File: src/rtl/core_csr_access_unit.sv
// Zicsr sequencer toward core_csr_file: accept, check legality, read, modify, write back, respond.
// Legal op: response 3 cycles after accept, static-illegal 2; one op in flight, response held until resp_ready.
module core_csr_access_unit #(
    parameter int XLEN = 32
) (
    input  logic            i_clk,
    input  logic            i_rst,
    input  logic            i_req_valid,
    output logic            o_req_ready,
    input  logic [2:0]      i_req_funct3,
    input  logic [11:0]     i_req_csr_sel,
    input  logic [XLEN-1:0] i_req_rs1_val,
    input  logic [4:0]      i_req_rs1_idx,
    input  logic            i_req_rd_zero,
    input  logic [1:0]      i_priv,
    input  logic            i_flush,
    output logic [11:0]     o_csr_sel,
    output logic            o_csr_rd_en,
    input  logic [XLEN-1:0] i_csr_data_in,
    input  logic            i_csr_illegal,
    output logic            o_csr_wr_en,
    output logic [XLEN-1:0] o_csr_wr_data,
    output logic            o_resp_valid,
    input  logic            i_resp_ready,
    output logic [XLEN-1:0] o_resp_rd_data,
    output logic            o_resp_illegal
);

    typedef enum logic [1:0] {
        S_IDLE = 2'd0,
        S_ACC  = 2'd1,
        S_WB   = 2'd2,
        S_RESP = 2'd3
    } state_t;

    state_t            r_state;
    state_t            w_next;

    logic [2:0]        r_funct3;
    logic [11:0]       r_csr_sel;
    logic [XLEN-1:0]   r_rs1_val;
    logic [4:0]        r_rs1_idx;
    logic              r_rd_zero;
    logic [1:0]        r_priv;
    logic [XLEN-1:0]   r_rd_data;
    logic              r_resp_illegal;

    logic              w_accept;
    logic              w_is_rw;
    logic              w_op_ok;
    logic [XLEN-1:0]   w_src;
    logic              w_do_wr;
    logic              w_do_rd;
    logic              w_static_ill;
    logic [XLEN-1:0]   w_new;

    assign w_accept = i_req_valid && (r_state == S_IDLE) && !i_flush;

    assign w_is_rw      = (r_funct3[1:0] == 2'b01);
    assign w_op_ok      = (r_funct3[1:0] != 2'b00);
    assign w_src        = r_funct3[2] ? {{(XLEN-5){1'b0}}, r_rs1_idx} : r_rs1_val;
    assign w_do_wr      = w_is_rw || (r_rs1_idx != 5'd0);
    assign w_do_rd      = !(w_is_rw && r_rd_zero);
    // Encoded privilege in csr_sel[9:8] is the minimum level; [11:10]==11 marks read-only space.
    assign w_static_ill = !w_op_ok || (r_priv < r_csr_sel[9:8]) ||
                          (w_do_wr && (r_csr_sel[11:10] == 2'b11));

    always_comb begin
        w_new = w_src;
        case (r_funct3[1:0])
            2'b10:   w_new = i_csr_data_in | w_src;
            2'b11:   w_new = i_csr_data_in & ~w_src;
            default: w_new = w_src;
        endcase
    end

    always_ff @(posedge i_clk or posedge i_rst) begin
        if (i_rst) begin
            r_state <= S_IDLE;
        end else begin
            r_state <= w_next;
        end
    end

    always_comb begin
        w_next = r_state;
        if (i_flush) begin
            w_next = S_IDLE;
        end else begin
            case (r_state)
                S_IDLE:  if (w_accept) w_next = S_ACC;
                S_ACC:   w_next = w_static_ill ? S_RESP : S_WB;
                S_WB:    w_next = S_RESP;
                S_RESP:  if (i_resp_ready) w_next = S_IDLE;
                default: w_next = S_IDLE;
            endcase
        end
    end

    always_comb begin
        o_req_ready    = (r_state == S_IDLE) && !i_flush;
        o_csr_sel      = r_csr_sel;
        o_csr_rd_en    = (r_state == S_ACC) && w_do_rd && !w_static_ill && !i_flush;
        o_csr_wr_en    = (r_state == S_WB) && w_do_wr && !i_csr_illegal && !i_flush;
        o_csr_wr_data  = (r_state == S_WB) ? w_new : '0;
        o_resp_valid   = (r_state == S_RESP);
        o_resp_rd_data = r_rd_data;
        o_resp_illegal = r_resp_illegal;
    end

    always_ff @(posedge i_clk or posedge i_rst) begin
        if (i_rst) begin
            r_funct3       <= '0;
            r_csr_sel      <= '0;
            r_rs1_val      <= '0;
            r_rs1_idx      <= '0;
            r_rd_zero      <= 1'b0;
            r_priv         <= '0;
            r_rd_data      <= '0;
            r_resp_illegal <= 1'b0;
        end else if (w_accept) begin
            r_funct3       <= i_req_funct3;
            r_csr_sel      <= i_req_csr_sel;
            r_rs1_val      <= i_req_rs1_val;
            r_rs1_idx      <= i_req_rs1_idx;
            r_rd_zero      <= i_req_rd_zero;
            r_priv         <= i_priv;
            r_rd_data      <= '0;
            r_resp_illegal <= 1'b0;
        end else if (!i_flush) begin
            if ((r_state == S_ACC) && w_static_ill) begin
                r_resp_illegal <= 1'b1;
            end else if (r_state == S_WB) begin
                r_rd_data      <= i_csr_illegal ? '0 : i_csr_data_in;
                r_resp_illegal <= i_csr_illegal;
            end
        end
    end

endmodule

File: config.mk
export PLATFORM = ihp-sg13g2
export DESIGN_NAME = core_csr_access_unit
export DESIGN_NICKNAME = d
export VERILOG_FILES = /design/src/rtl/core_csr_access_unit.sv
export SDC_FILE = /design/constraint.sdc
export NUM_CORES = 1
export LEC_CHECK = 0
export ABC_AREA = 1
export BUFFER_PORTS_ARGS = -buffer_cell sg13g2_buf_4
export CORE_MARGIN = 17
export CORE_UTILIZATION = 51
export CTS_CLUSTER_SIZE = 4
export DETAILED_ROUTE_END_ITERATION = 12
export PLACE_DENSITY = 0.82
export SYNTH_ARGS = -nofsm -noshare
export SYNTH_HDL_FRONTEND = slang
export SYNTH_SLANG_ARGS = --single-unit
File: constraint.sdc
create_clock -name i_clk -period 2.5 [get_ports i_clk]
set_input_delay 0 -clock i_clk [delete_from_list [all_inputs] [get_ports i_clk]]
set_output_delay 0 -clock i_clk [all_outputs]
set_load 0.005 [all_outputs]
* Word-level counts from Yosys, hierarchy flattened
Cells that the tools add are included.
** Cells by class
- Magnitude comparators :: 1
- Bitwise operators :: 3
- Equal/unequal tests :: 11
- Reduce and logical (&&, ||, !) cells :: 28
- Mux-type cells :: 17
** Operators by type and width (number)
- 2-to-1 mux 32 bit :: 7
- case mux 32 bit (2 select lines) :: 1
- bitwise AND 32 bit :: 1
- inverter 32 bit :: 1
- bitwise OR 32 bit :: 1
- logical AND 1 bit :: 12
- equality test 2 bit, second input constant :: 5
- case mux 2 bit (4 select lines) :: 1
- 2-to-1 mux 2 bit :: 3
- logical NOT 1 bit :: 5
- 2-to-1 mux 1 bit :: 5
- nonzero test 5 bit :: 1
- equality test 2 x 1 -> 1 bit, second input constant :: 2
- AND reduction 2 bit :: 2
- nonzero test 2 bit :: 2
- logical OR 1 bit :: 3
- inequality test 3 x 2 -> 1 bit, second input constant :: 1
- inequality test 3 bit, second input constant :: 1
- AND reduction 3 bit :: 1
- nonzero test 3 bit :: 1
- logical NOT 2 bit :: 1
- < comparator 2 bit :: 1
- inequality test 2 x 1 -> 1 bit, second input constant :: 1
- inequality test 2 bit, second input constant :: 1
** Word-level totals
- Logic and storage cells :: 69
- Output and inout port bits :: 81
- Register bits :: 90

* Depth between registers and ports, before layout
Gate-level depths: netlist of run 1.
- Depth in word-level cells :: 8
- Mapped depth :: 11
- Mapped depth without buffers :: 11

* Worst setup path after synthesis of run 1
OpenSTA, ideal clock, no wires.
- Kind :: flip-flop to flip-flop
- Start point :: register r_state[0]
- End point :: register r_funct3[1]
- Stages on the path, launching flop included :: 6
- Slack :: 1.663 ns
- Period minus slack after synthesis :: 0.837 ns
- Library setup time :: 0.119 ns
- Path buffers :: 2
- Arrival time :: 0.718 ns
- Path through :: dfrbpq_1 -> nor3_2 -> nand2_2 -> buf_4 -> buf_8 -> mux2_1
** Between the ends
- Word-level cells in the longest chain between the ends :: 3
** Ends and longest elaborated chain
- start, declared :: RTL line 36 : state_t r_state;
- start signal, assigned :: RTL line 81 : r_state <= w_next;
- logical NOT 2 bit :: RTL line 57 : assign w_accept = i_req_valid && (r_state == S_IDLE) && !i_flush;
- logical AND 1 bit (2 in series) :: RTL line 57
- end signal, assigned :: RTL line 122 : r_funct3 <= i_req_funct3;
- end, declared :: RTL line 39 : logic [2:0] r_funct3;
No other way between the ends.
A chain may end at the register's enable or synchronous reset.

* Worst setup path after layout of run 1
- Start point :: register r_funct3[2]
- End point :: output port o_csr_wr_data[2]
** Between the ends
- Word-level cells in the longest chain between the ends :: 5
- Elaborated cells between the ends (all ways) :: 6
** Ends and longest elaborated chain
- 2-to-1 mux 32 bit (*) :: RTL line 61 : assign w_src = r_funct3[2] ? {{(XLEN-5){1'b0}}, r_rs1_idx} : r_rs1_val;
- inverter 32 bit :: RTL line 72 : 2'b11: w_new = i_csr_data_in & ~w_src;
- bitwise AND 32 bit :: RTL line 72
- case mux 32 bit (2 select lines) (*) :: RTL line 70 : case (r_funct3[1:0])
- 2-to-1 mux 32 bit (*) :: RTL line 105 : o_csr_wr_data = (r_state == S_WB) ? w_new : '0;
- end, declared :: RTL line 22 : output logic [XLEN-1:0] o_csr_wr_data,
Mark *: on every way between the ends. The rest lies on a longest branch, timed or not.

==> results of run 1 <==
==> worst max path at each step <==
stage	slack [ps]	endpoint	from
6_report	880	o_csr_wr_data[2]	r_funct3[2]$_DFFE_PP0P_
5_1_grt	750	o_csr_wr_data[0]	r_funct3[2]$_DFFE_PP0P_
4_1_cts	920	o_csr_wr_data[1]	r_funct3[2]$_DFFE_PP0P_
3_5_place_dp	1220	o_resp_rd_data[20]$_DFFE_PP0P_	r_state[0]$_DFFE_PP0P_
3_3_place_gp	1270	o_resp_rd_data[14]$_DFFE_PP0P_	r_state[0]$_DFFE_PP0P_
2_1_floorplan	740	o_csr_sel[0]$_DFFE_PP0P_	i_rst
==> layer usage <==
layer	up-vias	GRT usage, %	routed length (um)
Metal5	-	0	0
Metal1	2328	-	-
Metal3	209	16.1	8720
Metal2	2258	35.1	13200
Metal4	0	0.852	1460
==> stage by stage <==
stage                     hold WS (ps)  utilization, %  setup slack (ps)  area (um^2)
after floorplan                   26.6               -               737         8040
after global placement             180            69.9              1270        10500
after detailed placement           179            69.9              1220        10500
after CTS                         48.4            83.2               922        12600
after global routing              68.3            83.2               749        12600
final                             69.6            83.2               882        12600
==> state kept, by name, summed over array words and instances, names as in the netlist, 2 cells and up <==
register / cells
r_rs1_val: 32
r_priv: 2
o_csr_sel: 12
r_state: 2
r_funct3: 3
r_rs1_idx: 5
o_resp_rd_data: 32
==> placed cells by master (no fill, tap or decap), drive strengths merged <==
master and count:
a21oi 39, a22oi 27, and2 1, buf 246, dfrbpq 90, dlygate4sd3 97, inv 74, mux2 23
nand2 55, nand2b 6, nand3 6, nand3b 1, nor2 37, nor2b 1, nor3 57, o21ai 45
==> cells in the mapped netlist (all sizes together) (6+ instances only) <==
cell,instances
mux2,23
nor2,37
inv,68
dfrbpq,90
nand3,6
o21ai,45
nor3,57
a22oi,27
nand2b,6
buf,33
nand2,55
a21oi,39
==> report_power, final <==
group          switching (mW)  internal, mW
logic                   0.964         0.978
registers               0.265          2.76
clock network           0.366         0.490
==> critical path: cells and delay by family (launching register included) <==
family	cells	cell delay [ps]
AOI/OAI and AO/OA	3	240
buffers and inverters	4	670
DFF	1	260
and+or+nand+nor	1	110
==> kinds of logic (layout without fill, tap and decap cells) <==
group | Yosys count | after routing | synth area share, %
simple gates | 164 | 164 | 17.0
compound gates | 111 | 111 | 13.1
buf+inv | 101 | 417 | 9.82
flops | 90 | 90 | 54.9
mux | 23 | 23 | 5.19
==> area by class of cell <==
cell class | count | area [um^2]
inverters | 68 | 381
multi-input cells | 298 | 2840
fillers | 506 | 2540
clock buffers | 17 | 392
repair buffers | 326 | 4500
clock inverters | 6 | 32.7
flip-flops and latches | 90 | 4410
==> metrics.txt, run 1 <==
RSZ-0062 raised after global routing no; Initial Util between 50 and 60%; RR Startpoint r_state[1]$_DFFE_PP0P_; non-filler cells in the finished layout 805; hold_buf cts 97; # resized after CTS 0; Synth Register Bits 90; CP peak stage delay about 260 ps; TritonCTS Buffers 17; clock latency on the worst-skew pair between 300 and 400 ps; outcome finished with violations; core outline area 15,100 um^2; worst hold path cell count 4; count of different cell masters after synthesis 24; failing checks fanout limit; Die Ht between 150 and 200 um; fmax 618 MHz; fraction of layout cells with a size suffix above 1 25.3%; top area cells in the synthesized netlist dfrbpq_1 (55%), nor3_1 (6.3%), mux2_1 (5.2%), o21ai_1 (5.1%), nand2_1 (4.6%); Power per Cell Area 464 nW/um^2; Max IR drop VDD between 0.009 and 0.01 V; post-DR wirelength/cell between 20 and 30 um; Slew @ Worst Pin approximately 390 ps; All-Layer GR Usage 12.4%; Placed Cells 685; syn_area_per_cell between 15 and 20 um^2; Synth top area share between 50 and 60%; Sink Count 90; min cycle time layout 1620 ps; max-slew violations 0; Critical Path RT 2500 ps; hold wc startpoint i_flush; synth warn 1; total grt overflow 0; CTS Buffer Depth 2; syn nets 582; total vias in the final route 4,795; CTS Root Buffer Type buf_4; TritonCTS clock tree built; Rows 32; cell chain of the critical path inv_2 -> buf_1 -> buf_1 -> nand2b_1 -> o21ai_1 -> o21ai_1 -> a21oi_1 -> buf_4; largest net degree at the start of global routing 17; port buffer count 173; final worst path period share 64.7%; # setup viols final 0; Setup TNS 0 ps; TAP cells 0; I/O pin count 174; clk slew on worst S/H paths 40 ps; Die W 160 um; max-fanout violation count 1; DR pass1 iterations 4; Crit Path Max Fanout 8; gpl congestion 0.555; first-pass GRT wire length 35,500 um; total wire length 23,400 um; Max Cap Viol 0; number of global-route vias before repair between 4,000 and 5,000; Top FF cell, synth dfrbpq_1; critical path data arrival time about 1600 ps; worst hold path endpoint o_resp_rd_data[28]$_DFFE_PP0P_; Slew HR a little over four fifths; HPWL Detailed 16,700 um; clock skew slightly above 3 ps; Critical-path top delay cell dfrbpq_1; sequential area share after synthesis 54.9%; initial antenna violation count 0; R2R Path End o_resp_rd_data[13]$_DFFE_PP0P_; Post-Synthesis Cells 489; fin nets 894; Final Power about 6 mW; critical path type reg2out; Area Growth Syn to Fin 56.2%; die area 25,500 um^2; number of vias per cell 5.96; post-CTS setup buffers 0; Cell Area, Synth 8040 um^2; count of final hold-check violations 0; H-tree depth 4; cell taking the most area after synthesis dfrbpq_1; post-route ant nets 0; DRT iter0 DRCs 308; ant diodes 0; Hold Crit Class in2reg; Startpoint Class register; flop2flop setup slack 1030 ps; drt drc 0; Reg2Reg Depth 7; Pleak roughly 300 nW; Worst setup EP type primary output
No activity file was read; power rests on OpenSTA's default activity.
==> run 2, diff against run 1 <==
Settings changed: CORE_UTILIZATION 51 to 46, PLACE_DENSITY 0.82 to 0.78.
Clock period 2.5 ns to 1.4 ns, I/O delays scaled along.
==> metrics.txt, run 2 (same netlist as run 1, synthesis figures left out) <==
FF+latch area 4420 um^2 (was 4410 um^2); TAP cells 0 (unchanged); clk slew on worst S/H paths 40 ps (about the same); commonest non-fill, non-tap cell in the layout buf_4 (unchanged); Max Cap Viol 0 (unchanged); Max IR drop VDD 0.0287 V (was 0.00932 V); # setup viols final 0 (unchanged); min cycle time layout 1320 ps; final worst path period share 94.1%; Startpoint Class register (unchanged); number of global-route vias before repair 4,948 (was 4,785); first-pass GRT wire length 36,300 um (was 35,500 um); H-tree depth 4 (unchanged); multi-input combinational cell area 2850 um^2 (was 2840 um^2); RSZ-0062 raised after global routing no (unchanged); max-slew violations 0 (unchanged); fin nets 915 (was 894); post-route ant nets 0 (unchanged); Critical Path RT 1400 ps (was 2500 ps); Finished Core Util 75.7% (was 83.2%); Worst setup EP type primary output (unchanged); clock skew 3.64 ps (was 3.06 ps); initial antenna violation count 0 (unchanged); worst path bufs/invs 5 (was 4); HPWL Detailed 17,300 um (was 16,700 um); total vias in the final route 4,870 (was 4,795); wire length on Metal2 13,100 um (was 13,200 um); port buffer count 173 (unchanged); Placed Cells 697 (was 685); Die Ht 166 um (was 160 um); cell chain of the critical path inv_1 -> nor2_2 -> inv_4 -> buf_2 -> buf_1 -> nor3_1 -> buf_4 (was inv_2 -> buf_1 -> buf_1 -> nand2b_1 -> o21ai_1 -> o21ai_1 -> a21oi_1 -> buf_4); routed wl Metal3 9030 um (was 8720 um); Crit Path Max Fanout 8 (unchanged); fin area 12,800 um^2 (was 12,600 um^2); critical path's top delay family buffers and inverters (unchanged); flop2flop setup slack 90 ps (was 1030 ps); CTS Root Buffer Type buf_4 (unchanged); fmax 759 MHz; I/O pin count 174 (unchanged); failing checks fanout limit (unchanged); TritonCTS clock tree built (unchanged); Power per Cell Area 826 nW/um^2 (was 464 nW/um^2); All-Layer GR Usage 11.6% (was 12.4%); area post-placement 10,700 um^2 (was 10,500 um^2); largest net degree at the start of global routing 17 (unchanged); gpl congestion 0.555 (about the same); Slew HR 89.7% (was 84.3%); fraction of layout cells with a size suffix above 1 28.0% (was 25.3%); Metal4 routed WL 1530 um (was 1460 um); total grt overflow 0 (unchanged); drt drc 0 (unchanged); die area 27,600 um^2 (was 25,500 um^2); CTS Buffer Depth 2 (unchanged); total wire length 23,700 um (was 23,400 um); Initial Util 47.6% (was 53.2%); clock latency on the worst-skew pair 330 ps (was 340 ps); Area Growth Syn to Fin 59.2% (was 56.2%); Rows 34 (was 32); Slew @ Worst Pin 257 ps (was 393 ps); outcome finished with violations (unchanged); CP peak stage delay 220 ps (was 260 ps); # fillers 673 (was 506); WHS 18.8 ps (was 69.6 ps); ant diodes 0 (unchanged); count of final hold-check violations 0 (unchanged); Hold Crit Class in2reg (unchanged); core outline area 16,900 um^2 (was 15,100 um^2); max-fanout violation count 1 (unchanged); Pleak 394 nW (was 300 nW); most frequent cells in the layout buf_4 (179), dlygate4sd3_1 (97), dfrbpq_1 (86) (was buf_4 (174), dlygate4sd3_1 (97), dfrbpq_1 (90)); critical path type reg2out (unchanged); non-filler cells in the finished layout 826 (was 805); Critical-path top delay cell dfrbpq_2 (was dfrbpq_1); critical path data arrival time 1320 ps (was 1620 ps); DR pass1 iterations 4 (unchanged); number of vias per cell 5.90 (was 5.96); Sink Count 90 (unchanged); Setup TNS 0 ps (unchanged); Die W 166 um (was 160 um); TritonCTS Buffers 17 (unchanged); DRT iter0 DRCs 360 (was 308); post-DR wirelength/cell 28.7 um (was 29.1 um)
## run 2: changes by cell type in the layout (fill, tap and decap cells not counted), sizes merged
cell	previous run	this run
buf	246	267
## run 2: final timing paths
kind,to,depth (start not counted),start
worst max-delay path,o_csr_wr_data[8],7,r_state[1]$_DFFE_PP0P_
worst min-delay path,r_rs1_val[29]$_DFFE_PP0P_,4,i_req_valid
worst max register to register,o_resp_rd_data[13]$_DFFE_PP0P_,7,r_state[0]$_DFFE_PP0P_
worst min register to register,o_resp_rd_data[22]$_DFFE_PP0P_,2,o_resp_rd_data[22]$_DFFE_PP0P_
max in group asynchronous,r_rs1_val[13]$_DFFE_PP0P_,5,i_rst
min in group asynchronous,r_funct3[0]$_DFFE_PP0P_,3,i_rst
## run 2: layout make-up
class / count / area share, %
clock inverters: 6 / 0.255
flip-flops and latches: 90 / 34.5
inverters: 68 / 3.02
clock buffers: 17 / 3.06
repair buffers: 347 / 36.9
multi-input cells: 298 / 22.3
## run 2: per-layer routing
metal / part of all wire, % / track usage, % / vias to the layer above
Metal1: - / - / 2375
Metal2: 55 / 32.5 / 2272
Metal3: 38 / 15.6 / 217
Metal4: 6.4 / 0.507 / 6
Metal5: 0.11 / 0 / -
## run 2: timing repair
action | in CTS | in global routing
pin swaps | 1 | 2
setup buffers | 1 | 8
resized for setup | 0 | 16
hold endpoints to repair | 91 | 1
setup endpoints to repair | 8 | 34
hold buffers | 97 | 1
## run 2: worst register-to-register path: cells and delay by family (launching register included)
kind	cells	stage delay [ps]
buffers and inverters	3	610
and+or+nand+nor	3	310
DFF	1	210
AOI/OAI and AO/OA	1	50
## run 2: report_power, final
| part | switching [mW] | total, mW | internal [mW] |
|---|---|---|---|
| Combinational | 1.78 | 3.63 | 1.86 |
| Clock | 0.660 | 1.53 | 0.874 |
| Sequential | 0.464 | 5.41 | 4.95 |
| Total | 2.90 | 10.6 | 7.68 |
## run 2: through the flow
stage | total power, mW | setup WS [ps]
floorplan | 7.04 | 407
global placement | 8.51 | 375
detailed placement | 8.65 | 308
CTS | 10.4 | 2.47
global route | 11.1 | 2.02
finish | 10.6 | 83.1
